`config.mk`:
```
export PLATFORM = ihp-sg13g2
export DESIGN_NAME = z16_boot_loader_flat
export DESIGN_NICKNAME = d
export VERILOG_FILES = /design/src/rtl/z16_boot_loader_if.sv /design/src/rtl/z16_boot_loader.sv /design/src/flat_wrapper.sv
export SDC_FILE = /design/constraint.sdc
export NUM_CORES = 1
export LEC_CHECK = 0
export BUFFER_PORTS_ARGS = -buffer_cell sg13g2_buf_4
export CORE_MARGIN = 18
export CORE_UTILIZATION = 51
export DETAILED_ROUTE_END_ITERATION = 8
export HOLD_SLACK_MARGIN = 0.06
export PLACE_DENSITY = 0.75
export SYNTH_ARGS = -nofsm -noshare
export SYNTH_HDL_FRONTEND = slang
export SYNTH_SLANG_ARGS = --single-unit
```
`constraint.sdc`:
```
create_clock -name i_clk -period 2 [get_ports i_clk]
set_clock_uncertainty 0.05 [all_clocks]
set_input_delay 0.4 -clock i_clk [delete_from_list [all_inputs] [get_ports i_clk]]
set_output_delay 0.4 -clock i_clk [all_outputs]
set_load 0.02 [all_outputs]
```
`src/rtl/z16_boot_loader_if.sv`:
```
// Byte-stream and instruction-memory write bundle for the Z16 boot loader.
// The master side is the host link plus memory observer; the slave side is the loader.
interface z16_boot_loader_if #(
  parameter int ADDR_W = 16
);
  logic              i_byte_valid;
  logic [7:0]        i_byte;
  logic              o_byte_ready;
  logic              o_imem_wen;
  logic [ADDR_W-1:0] o_imem_addr;
  logic [15:0]       o_imem_wdata;

  modport master (
    output i_byte_valid, i_byte,
    input  o_byte_ready, o_imem_wen, o_imem_addr, o_imem_wdata
  );

  modport slave (
    input  i_byte_valid, i_byte,
    output o_byte_ready, o_imem_wen, o_imem_addr, o_imem_wdata
  );
endinterface

```
`src/rtl/z16_boot_loader.sv`:
```
// Z16 boot loader: packs a little-endian byte stream into 16-bit imem words, then releases the CPU.
// Optional trailing checksum check is enabled by defining Z16_BOOT_CHECKSUM_EN.
module z16_boot_loader #(
  parameter int MAX_WORDS = 256,
  parameter int ADDR_W    = 16
) (
  input  logic              i_clk,
  input  logic              i_rst,
  z16_boot_loader_if.slave  bus,
  output logic              o_cpu_rst,
  output logic              o_busy,
  output logic              o_done,
  output logic              o_error
);

`ifdef Z16_BOOT_CHECKSUM_EN
  typedef enum logic [2:0] {
    S_LEN_LO, S_LEN_HI, S_DATA_LO, S_DATA_HI, S_CSUM_LO, S_CSUM_HI, S_DONE, S_ERR
  } state_e;
  localparam state_e S_EOD = S_CSUM_LO;
`else
  typedef enum logic [2:0] {
    S_LEN_LO, S_LEN_HI, S_DATA_LO, S_DATA_HI, S_DONE, S_ERR
  } state_e;
  localparam state_e S_EOD = S_DONE;
`endif

  localparam logic [16:0] MAX_N = 17'(MAX_WORDS);

  state_e            state_q, state_d;
  logic [15:0]       len_q, len_d;
  logic [15:0]       idx_q, idx_d;
  logic [7:0]        lo_q, lo_d;
  logic              wen_q, wen_d;
  logic [ADDR_W-1:0] addr_q, addr_d;
  logic [15:0]       wdata_q, wdata_d;
  logic              busy_q, busy_d;
`ifdef Z16_BOOT_CHECKSUM_EN
  logic [15:0]       csum_q, csum_d;
`endif

  logic        accept;
  logic [15:0] word;
  logic [15:0] n_full;

  assign accept = bus.i_byte_valid && bus.o_byte_ready;
  assign word   = {bus.i_byte, lo_q};
  assign n_full = {bus.i_byte, len_q[7:0]};

  // State register
  always_ff @(posedge i_clk or posedge i_rst) begin
    if (i_rst) state_q <= S_LEN_LO;
    else       state_q <= state_d;
  end

  // Next state plus datapath updates; only an accepted byte moves anything
  always_comb begin
    state_d = state_q;
    len_d   = len_q;
    idx_d   = idx_q;
    lo_d    = lo_q;
    wen_d   = 1'b0;
    addr_d  = addr_q;
    wdata_d = wdata_q;
    busy_d  = busy_q;
`ifdef Z16_BOOT_CHECKSUM_EN
    csum_d  = csum_q;
`endif
    if (accept) begin
      busy_d = 1'b1;
      case (state_q)
        S_LEN_LO: begin
          len_d[7:0] = bus.i_byte;
          state_d    = S_LEN_HI;
        end
        S_LEN_HI: begin
          len_d = n_full;
          if ({1'b0, n_full} > MAX_N) state_d = S_ERR;
          else if (n_full == 16'd0)   state_d = S_EOD;
          else                        state_d = S_DATA_LO;
        end
        S_DATA_LO: begin
          lo_d    = bus.i_byte;
          state_d = S_DATA_HI;
        end
        S_DATA_HI: begin
          wen_d   = 1'b1;
          addr_d  = ADDR_W'({idx_q, 1'b0});
          wdata_d = word;
          idx_d   = idx_q + 16'd1;
`ifdef Z16_BOOT_CHECKSUM_EN
          csum_d  = csum_q + word;
`endif
          state_d = (idx_q + 16'd1 == len_q) ? S_EOD : S_DATA_LO;
        end
`ifdef Z16_BOOT_CHECKSUM_EN
        S_CSUM_LO: begin
          lo_d    = bus.i_byte;
          state_d = S_CSUM_HI;
        end
        S_CSUM_HI: state_d = (word == csum_q) ? S_DONE : S_ERR;
`endif
        default: ;
      endcase
    end
    if (state_d == S_DONE || state_d == S_ERR) busy_d = 1'b0;
  end

  always_ff @(posedge i_clk or posedge i_rst) begin
    if (i_rst) begin
      len_q   <= '0;
      idx_q   <= '0;
      lo_q    <= '0;
      wen_q   <= 1'b0;
      addr_q  <= '0;
      wdata_q <= '0;
      busy_q  <= 1'b0;
`ifdef Z16_BOOT_CHECKSUM_EN
      csum_q  <= '0;
`endif
    end else begin
      len_q   <= len_d;
      idx_q   <= idx_d;
      lo_q    <= lo_d;
      wen_q   <= wen_d;
      addr_q  <= addr_d;
      wdata_q <= wdata_d;
      busy_q  <= busy_d;
`ifdef Z16_BOOT_CHECKSUM_EN
      csum_q  <= csum_d;
`endif
    end
  end

  // Outputs decode from the registered state, so async reset is visible at once
  always_comb begin
    bus.o_byte_ready = !(state_q == S_DONE || state_q == S_ERR);
    o_done           = (state_q == S_DONE);
    o_error          = (state_q == S_ERR);
    o_cpu_rst        = (state_q != S_DONE);
    o_busy           = busy_q;
  end

  assign bus.o_imem_wen   = wen_q;
  assign bus.o_imem_addr  = addr_q;
  assign bus.o_imem_wdata = wdata_q;

endmodule

```
`src/flat_wrapper.sv`:
```
// flat-port wrapper written by rule: the top's interface ports become plain ports
module z16_boot_loader_flat 
#(
  parameter int MAX_WORDS = 256,
  parameter int ADDR_W    = 16
)
  (i_clk, i_rst, o_cpu_rst, o_busy, o_done, o_error, bus_i_byte_valid, bus_i_byte, bus_o_byte_ready, bus_o_imem_wen, bus_o_imem_addr, bus_o_imem_wdata);
  z16_boot_loader_if #(.ADDR_W(ADDR_W)) bus_i ();
  input  logic i_clk;
  input  logic i_rst;
  output logic o_cpu_rst;
  output logic o_busy;
  output logic o_done;
  output logic o_error;
  input wire logic [$bits(bus_i.i_byte_valid)-1:0] bus_i_byte_valid;
  input wire logic [$bits(bus_i.i_byte)-1:0] bus_i_byte;
  output wire logic [$bits(bus_i.o_byte_ready)-1:0] bus_o_byte_ready;
  output wire logic [$bits(bus_i.o_imem_wen)-1:0] bus_o_imem_wen;
  output wire logic [$bits(bus_i.o_imem_addr)-1:0] bus_o_imem_addr;
  output wire logic [$bits(bus_i.o_imem_wdata)-1:0] bus_o_imem_wdata;
  assign bus_i.i_byte_valid = bus_i_byte_valid;
  assign bus_i.i_byte = bus_i_byte;
  assign bus_o_byte_ready = bus_i.o_byte_ready;
  assign bus_o_imem_wen = bus_i.o_imem_wen;
  assign bus_o_imem_addr = bus_i.o_imem_addr;
  assign bus_o_imem_wdata = bus_i.o_imem_wdata;
  z16_boot_loader #(.MAX_WORDS(MAX_WORDS), .ADDR_W(ADDR_W)) u_core (.i_clk(i_clk), .i_rst(i_rst), .bus(bus_i), .o_cpu_rst(o_cpu_rst), .o_busy(o_busy), .o_done(o_done), .o_error(o_error));
endmodule
```
==> results of run 1 <==
## sequential cells by signal, summed over array words and instances (netlist names)
register                 count
u_core.bus.o_imem_addr      15
u_core.bus.o_imem_wdata     16
u_core.bus.o_imem_wen        1
u_core.idx_q                16
u_core.len_q                16
u_core.lo_q                  8
u_core.o_busy                1
u_core.state_q               3
## synthesized netlist by cell type, types with 3 or more instances
cell / n
a21o_1: 4
a21oi_1: 5
and2_1: 6
and3_1: 5
and4_1: 4
buf_1: 4
buf_2: 3
dfrbpq_1: 76
inv_1: 10
mux2_1: 58
nand2_1: 11
nand2b_1: 6
nand3_1: 11
nand3b_1: 4
nand4_1: 9
nor2_1: 9
nor2b_1: 6
nor4_1: 6
o21ai_1: 7
xnor2_1: 20
xor2_1: 7
## cell usage in the layout (no fill, tap or decap), drive strengths merged
cell type,count
tielo,1
a21oi,5
or4,2
or2,2
a22oi,2
nand2,11
and2,6
and3,7
dfrbpq,76
nor4,6
a221oi,1
o21ai,7
nand2b,6
or3,2
and4,4
a21o,4
nor2,9
xnor2,20
xor2,7
inv,14
nand4,9
nand3b,4
mux2,58
nor3,3
buf,84
nor2b,6
nand3,11
## cell families after synthesis
group / after synthesis / share of synthesized area [%]
and+or+nand+nor: 88 / 13.8
buffers and inverters: 18 / 2.10
AOI/OAI and AO/OA: 19 / 3.07
DFF: 76 / 58.3
other: 1 / 0.114
xor gates and xnor gates: 27 / 6.13
muxes: 58 / 16.5
## area by class of cell
type / count / area share, %
inverter: 10 / 0.720
sequential: 76 / 49.3
tie: 1 / 0.0960
timing repair buffer: 67 / 11.1
clock buffer: 17 / 5.18
multi-input combinational: 192 / 33.4
clock inverter: 4 / 0.288
## metrics by stage
stage               setup slack, ns  utilization [%]  cells  power, W
floorplan                    0.0210                -    287   0.00389
global placement              0.388             58.5    346   0.00437
detailed placement            0.333             58.5    346   0.00442
CTS                           0.362             61.9    367   0.00542
global route                  0.274             61.9    367   0.00563
finish                        0.378             61.9    367   0.00538
## where the power goes
group | internal [W] | switching, W | total [W]
Sequential | 0.00278 | 0.000285 | 0.00306
Clock | 0.000608 | 0.000392 | 0.00100
Combinational | 0.000772 | 0.000542 | 0.00131
Total | 0.00416 | 0.00122 | 0.00538
## final timing paths
kind | from | end | slack [ns] | depth (start not counted)
max in group asynchronous | i_rst | u_core.idx_q[14] | 1.03 | 4
worst min register to register | u_core.bus.o_imem_addr[1] | u_core.bus.o_imem_addr[1] | 0.25 | 2
worst max register to register | u_core.idx_q[5] | u_core.state_q[2] | 0.38 | 6
worst max-delay path | u_core.idx_q[5] | u_core.state_q[2] | 0.38 | 6
min in group asynchronous | i_rst | u_core.bus.o_imem_wdata[10] | 0.33 | 2
worst min-delay path | bus_i_byte[5] | u_core.len_q[5] | 0.20 | 3
## routing by layer
| layer | GRT usage [%] | vias to the layer above | wire length [um] | part of all wire (%) |
|---|---|---|---|---|
| Metal5 | 0 | - | 0 | 0 |
| Metal4 | 0.149 | 0 | 186 | 1.8 |
| Metal2 | 16.6 | 997 | 5180 | 51 |
| Metal1 | - | 1230 | - | - |
| Metal3 | 10.9 | 34 | 4780 | 47 |
## critical path: cells and delay by family, from the launching register on
kind / cells / cell delay, ns
muxes: 1 / 0.18
and+or+nand+nor: 3 / 0.70
DFF: 1 / 0.25
AOI/OAI and AO/OA: 2 / 0.33
==> reports/metrics.cfg, run 1 <==
[floorplanning]
rows = 29
die_h_um = 148
pin_count = 49
die_w_um = 148
dieArea_mm2 = 0.0219
core_mm2 = 0.0122
nWellTaps = 0
start_util_pct = 52.3

[setup_path]
worst-path-max-fanout = 7
path_class = flop to flop
endpoint_kind = flop
crit_slowest_cell = and4_1
crit_chain = and4_1, and4_1, nand4_1, mux2_1, a22oi_1, a21o_1
slowest_delay_ns = 0.28
crit_required_ns = 2.17
crit_arrival_ns = 1.79
crit_top_cell = and4_1
startpoint_type = flop

[clocking]
clockBufferDepth = 2
clkTransAtPathRegs_ns = 0.03
clk_latency_ns = 0.34
cts_tree = built
htreeDepth = 4
root_buffer = buf_4
cts.repair.resized = 0
cts_hold_buf = 0
cts_setup_buffers = 0
cts_sinks = 76
cts_buffers = 17

[hold_path]
hold_path.class = input pin to flop

[global_routing]
grt_start_max_net_pins = 17
grt_pass1_wl_mm = 16.2
gr-total-overflow = 0
grt_pass1_vias = 2431
track_usage_pct = 6.76
antenna_found_initial = 0

[detailed_routing]
routed_wl_mm = 10.2
via_count = 2261
drt_iter0_drc = 162
drtAntennaViolNets = 0
via_per_inst = 6.16
drcViolationCount = 0
dr.pass1.iters = 4
avgRoutedWirePerCell_um = 27.7

[timing]
setup_violations = 0
whs_ns = 0.197
final-max-slew-violation-count = 0
max_slew_margin_pct = 82.2
hold_viol = 0
worst_slew_pin_slew_ns = 0.446
fin_crit_ns = 1.62
finalSetupTns_ns = 0
rsz0062_at_grt = false
fin_crit_sh_pct = 81.1
drv_fanout = 1
timing.fmax_mhz = 616

[yosys]
ys_seq_elements = 76
synth_area_mm2 = 0.00639
syn_inst = 287
synth_area_leaders = dfrbpq_1, mux2_1, xnor2_1, xor2_1, nand3_1
ys_types = 31
synth_top_area_share_pct = 58.3
yosys_warnings = 1
synth_top_cell_by_area = dfrbpq_1
syn_nets = 298
ys.flop_type = dfrbpq_1
synth_area_per_cell_um2 = 22.3
ys_seq_area_share_pct = 58.3

[finish]
drive_gt1_share_pct = 19.1
nFillCells = 594
seq_area_mm2 = 0.00372
final_nets = 376
insertedDiodeCount = 0
final_area_mm2 = 0.00756
multi_input_area_mm2 = 0.00252
area_growth_pct = 18.3

[place]
gp_congestion = 0.515
place_area_mm2 = 0.00715
port_buffers = 47
hpwl_mm = 7.64

[job]
max_cap_violations = 0

[power_and_ir_drop]
peakVddDrop_v = 0.00733
leakage_nw = 343
power_density_mw_per_mm2 = 711

[run_status]
status = complete, but fails checks
violations = max-fanout violations

(Power assumes the default switching activity.)
==> run 2: changes to the inputs <==
- ABC_AREA: not set -> 1
- CORE_UTILIZATION: 51 -> 56
- PLACE_DENSITY: 0.75 -> 0.78
- clock period: 2 -> 1.5 ns (I/O delays scaled with it)
==> run 2 against run 1 <==
  * The run ends with max-fanout violations, negative setup slack unresolved
  * First-iteration DRC count rose by 49%
  * Clock power increased by 46%
  * Sequential share of layout area down 3.6 points
  * Largest power group unchanged
==> reports/metrics.cfg, run 2 <==
[timing]
fin_crit_sh_pct = 128  ; +47 points
timing.fmax_mhz = 519  ; -16%
final-max-slew-violation-count = 0  ; unchanged
hold_viol = 0  ; unchanged
finalWorstSetupSlack_ns = -0.427  ; -0.805 ns
drv_fanout = 1  ; unchanged
finalSetupTns_ns = -1.38  ; -1.38 ns
rsz0062_at_grt = true
setup_violations = 5  ; +5
max_slew_margin_pct = 88.0  ; +5.8 points
fin_crit_ns = 1.93  ; +0.305 ns
worst_slew_pin_slew_ns = 0.300  ; -0.147 ns
whs_ns = 0.102  ; -0.0954 ns

[clocking]
cts_sinks = 76  ; unchanged
clockBufferDepth = 2  ; unchanged
cts_buffers = 17  ; unchanged
cts_tree = built
clkTransAtPathRegs_ns = 0.04  ; about the same
clk_latency_ns = 0.34  ; about the same
root_buffer = buf_4
htreeDepth = 4  ; unchanged

[finish]
final_util_pct = 75.6  ; +14 points
final_cell_mix = nand2_1, buf_1, dfrbpq_1, buf_4, o21ai_1
final_nets = 536  ; +43%
insertedDiodeCount = 0  ; unchanged
area_growth_pct = 29.3
final_common_cell = nand2_1
drive_gt1_share_pct = 17.7  ; -1.4 points

[place]
gp_congestion = 0.530  ; +2.9%
port_buffers = 47  ; unchanged
hpwl_mm = 8.74  ; +15%

[setup_path]
crit_arrival_ns = 2.10  ; +0.31 ns
slowest_delay_ns = 0.20  ; -0.08 ns
rr_startpoint = u_core.idx_q[1]
r2r-end = u_core.o_busy
crit_chain = nand3_1, nor3_2, nand4_1, buf_2, o21ai_1, nand2_2, xor2_1, nand2_1, nor2b_1, nand3_1, nor2b_2, nand3_1, nand2_1, nand2_2, nand2_2, a21oi_1
startpoint_type = flop
worst-path-max-fanout = 4  ; -3
r2r_setup_slack_ns = -0.43  ; -0.80 ns
ff2ff_path_depth = 16  ; +10
endpoint_kind = flop
crit_slowest_cell = nand4_1
crit_required_ns = 1.67  ; -0.50 ns
path_class = flop to flop

[detailed_routing]
drcViolationCount = 0  ; unchanged
routed_wl_mm = 12.0  ; +18%
avgRoutedWirePerCell_um = 22.4  ; -19%
drt_iter0_drc = 241  ; +49%
drtAntennaViolNets = 0  ; unchanged
metal4_length_um = 348  ; +87%
via_per_inst = 5.71  ; -7.3%
via_count = 3072  ; +36%
route.metal3.wl_mm = 4.84  ; +1.3%
wl_metal2_mm = 6.83  ; +32%
maxUsedRoutingLayer = Metal4
dr.pass1.iters = 4  ; unchanged

[yosys]
synth_top_cell_by_area = dfrbpq_1
syn_nets = 395  ; +33%
ys_seq_area_share_pct = 59.1  ; +0.77 points
ys_seq_elements = 76  ; unchanged
yosys_warnings = 1  ; unchanged
synth_area_leaders = dfrbpq_1, nand2_1, o21ai_1, inv_1, nor2_1
syn_inst = 384  ; +34%
synth_top_area_share_pct = 59.1  ; +0.77 points
synth_area_mm2 = 0.00631  ; -1.3%
synthTopCellsByCount = nand2_1, dfrbpq_1, o21ai_1, inv_1, nor2_1
synth_area_per_cell_um2 = 16.4  ; -26%
yosysMostFrequentCell = nand2_1
ys.flop_type = dfrbpq_1
ys_types = 20  ; -35%

[hold_path]
worstHoldStart = bus_i_byte[2]
hold_path_depth = 3  ; unchanged
hold_path.class = input pin to flop
min_delay_worst_endpoint = u_core.len_q[10]

[power_and_ir_drop]
power_density_mw_per_mm2 = 1020  ; +44%
peakVddDrop_v = 0.00892  ; +22%
leakage_nw = 222  ; -35%

[global_routing]
gr-total-overflow = 0  ; unchanged
grt_pass1_vias = 3060  ; +26%
grt_start_max_net_pins = 17  ; unchanged
grt_pass1_wl_mm = 19.3  ; +19%
track_usage_pct = 8.72  ; +2.0 points
antenna_found_initial = 0  ; unchanged

[job]
max_cap_violations = 0  ; unchanged

[floorplanning]
pin_count = 49  ; unchanged
nWellTaps = 0  ; unchanged
die_h_um = 142  ; -3.9%
dieArea_mm2 = 0.0202  ; -7.7%
die_w_um = 142  ; -3.9%
rows = 27  ; -6.9%
start_util_pct = 58.5  ; +6.2 points
core_mm2 = 0.0108  ; -12%

[run_status]
status = complete, but fails checks
violations = max-fanout violations, negative setup slack

==> run 2: cell types whose count changed after synthesis, moves of 6 or more <==
cell | before | now
nand2_1 | 11 | 105
mux2_1 | 58 | 9
o21ai_1 | 7 | 50
inv_1 | 10 | 40
nor2_1 | 9 | 26
xnor2_1 | 20 | 7
a21oi_1 | 5 | 17
buf_1 | 4 | 12
nand3_1 | 11 | 19
and2_1 | 6 | 0
nand2b_1 | 6 | 0
==> run 2: repair_timing <==
item | CTS | global route
endpoints found under the hold margin | 0 | 1
setup buffers | 11 | 3
gates resized for setup | 4 | 14
pin swaps | 2 | 5
endpoints found under the setup margin | 4 | 10
hold buffers | 0 | 1
==> run 2: per-layer routing <==
metal | vias to the layer above | GRT usage, %
Metal1 | 1619 | -
Metal2 | 1382 | 23.8
Metal3 | 71 | 12.4
Metal4 | 0 | 0
Metal5 | - | 0
==> run 2: kinds of logic after synthesis <==
family | after synthesis | synth area share, %
AO/OA/AOI/OAI | 68 | 9.84
multiplexers | 9 | 2.59
flip-flops | 76 | 59.1
AND/OR/NAND/NOR | 166 | 20.8
XOR/XNOR | 12 | 2.76
buffers and inverters | 52 | 4.83
other | 1 | 0.115
==> run 2: final cells by class <==
cell class	instances	area, um2
Sequential cell	76	3720
Fill cell	477	2630
Multi-Input combinational cell	255	2310
Timing Repair Buffer	134	1390
Clock buffer	28	472
Inverter	40	223
Clock inverter	4	21.8
Tie cell	1	7.26
==> run 2: worst max path at each step <==
stage                    startpoint            end
global route        u_core.idx_q[1]  u_core.o_busy
global placement    u_core.idx_q[0]  u_core.o_busy
finish              u_core.idx_q[1]  u_core.o_busy
detailed placement  u_core.idx_q[0]  u_core.o_busy
floorplan           u_core.idx_q[0]  u_core.o_busy
CTS                 u_core.idx_q[2]  u_core.o_busy
==> run 2: through the flow <==
step | setup WS [ns] | cells | power, W | cell area, um2
3_3_place_gp | -0.306 | 501 | 0.00668 | 7540
3_5_place_dp | -0.368 | 501 | 0.00678 | 7540
2_1_floorplan | -0.370 | 384 | 0.00567 | 6310
5_1_grt | -0.566 | 538 | 0.00877 | 8150
4_1_cts | -0.349 | 544 | 0.00833 | 8130
6_report | -0.427 | 538 | 0.00832 | 8150
==> run 2: critical path: cells and delay by family, from the launching register on <==
family,cells,cell delay [ns]
AND/OR/NAND/NOR,12,1.12
buffers and inverters,1,0.16
flip-flops,1,0.18
XOR/XNOR,1,0.10
AO/OA/AOI/OAI,2,0.22
==> run 2: power by group <==
part           internal (W)  switching (W)
combinational       0.00116        0.00127
clock              0.000894       0.000568
sequential          0.00404       0.000387
total               0.00609        0.00223
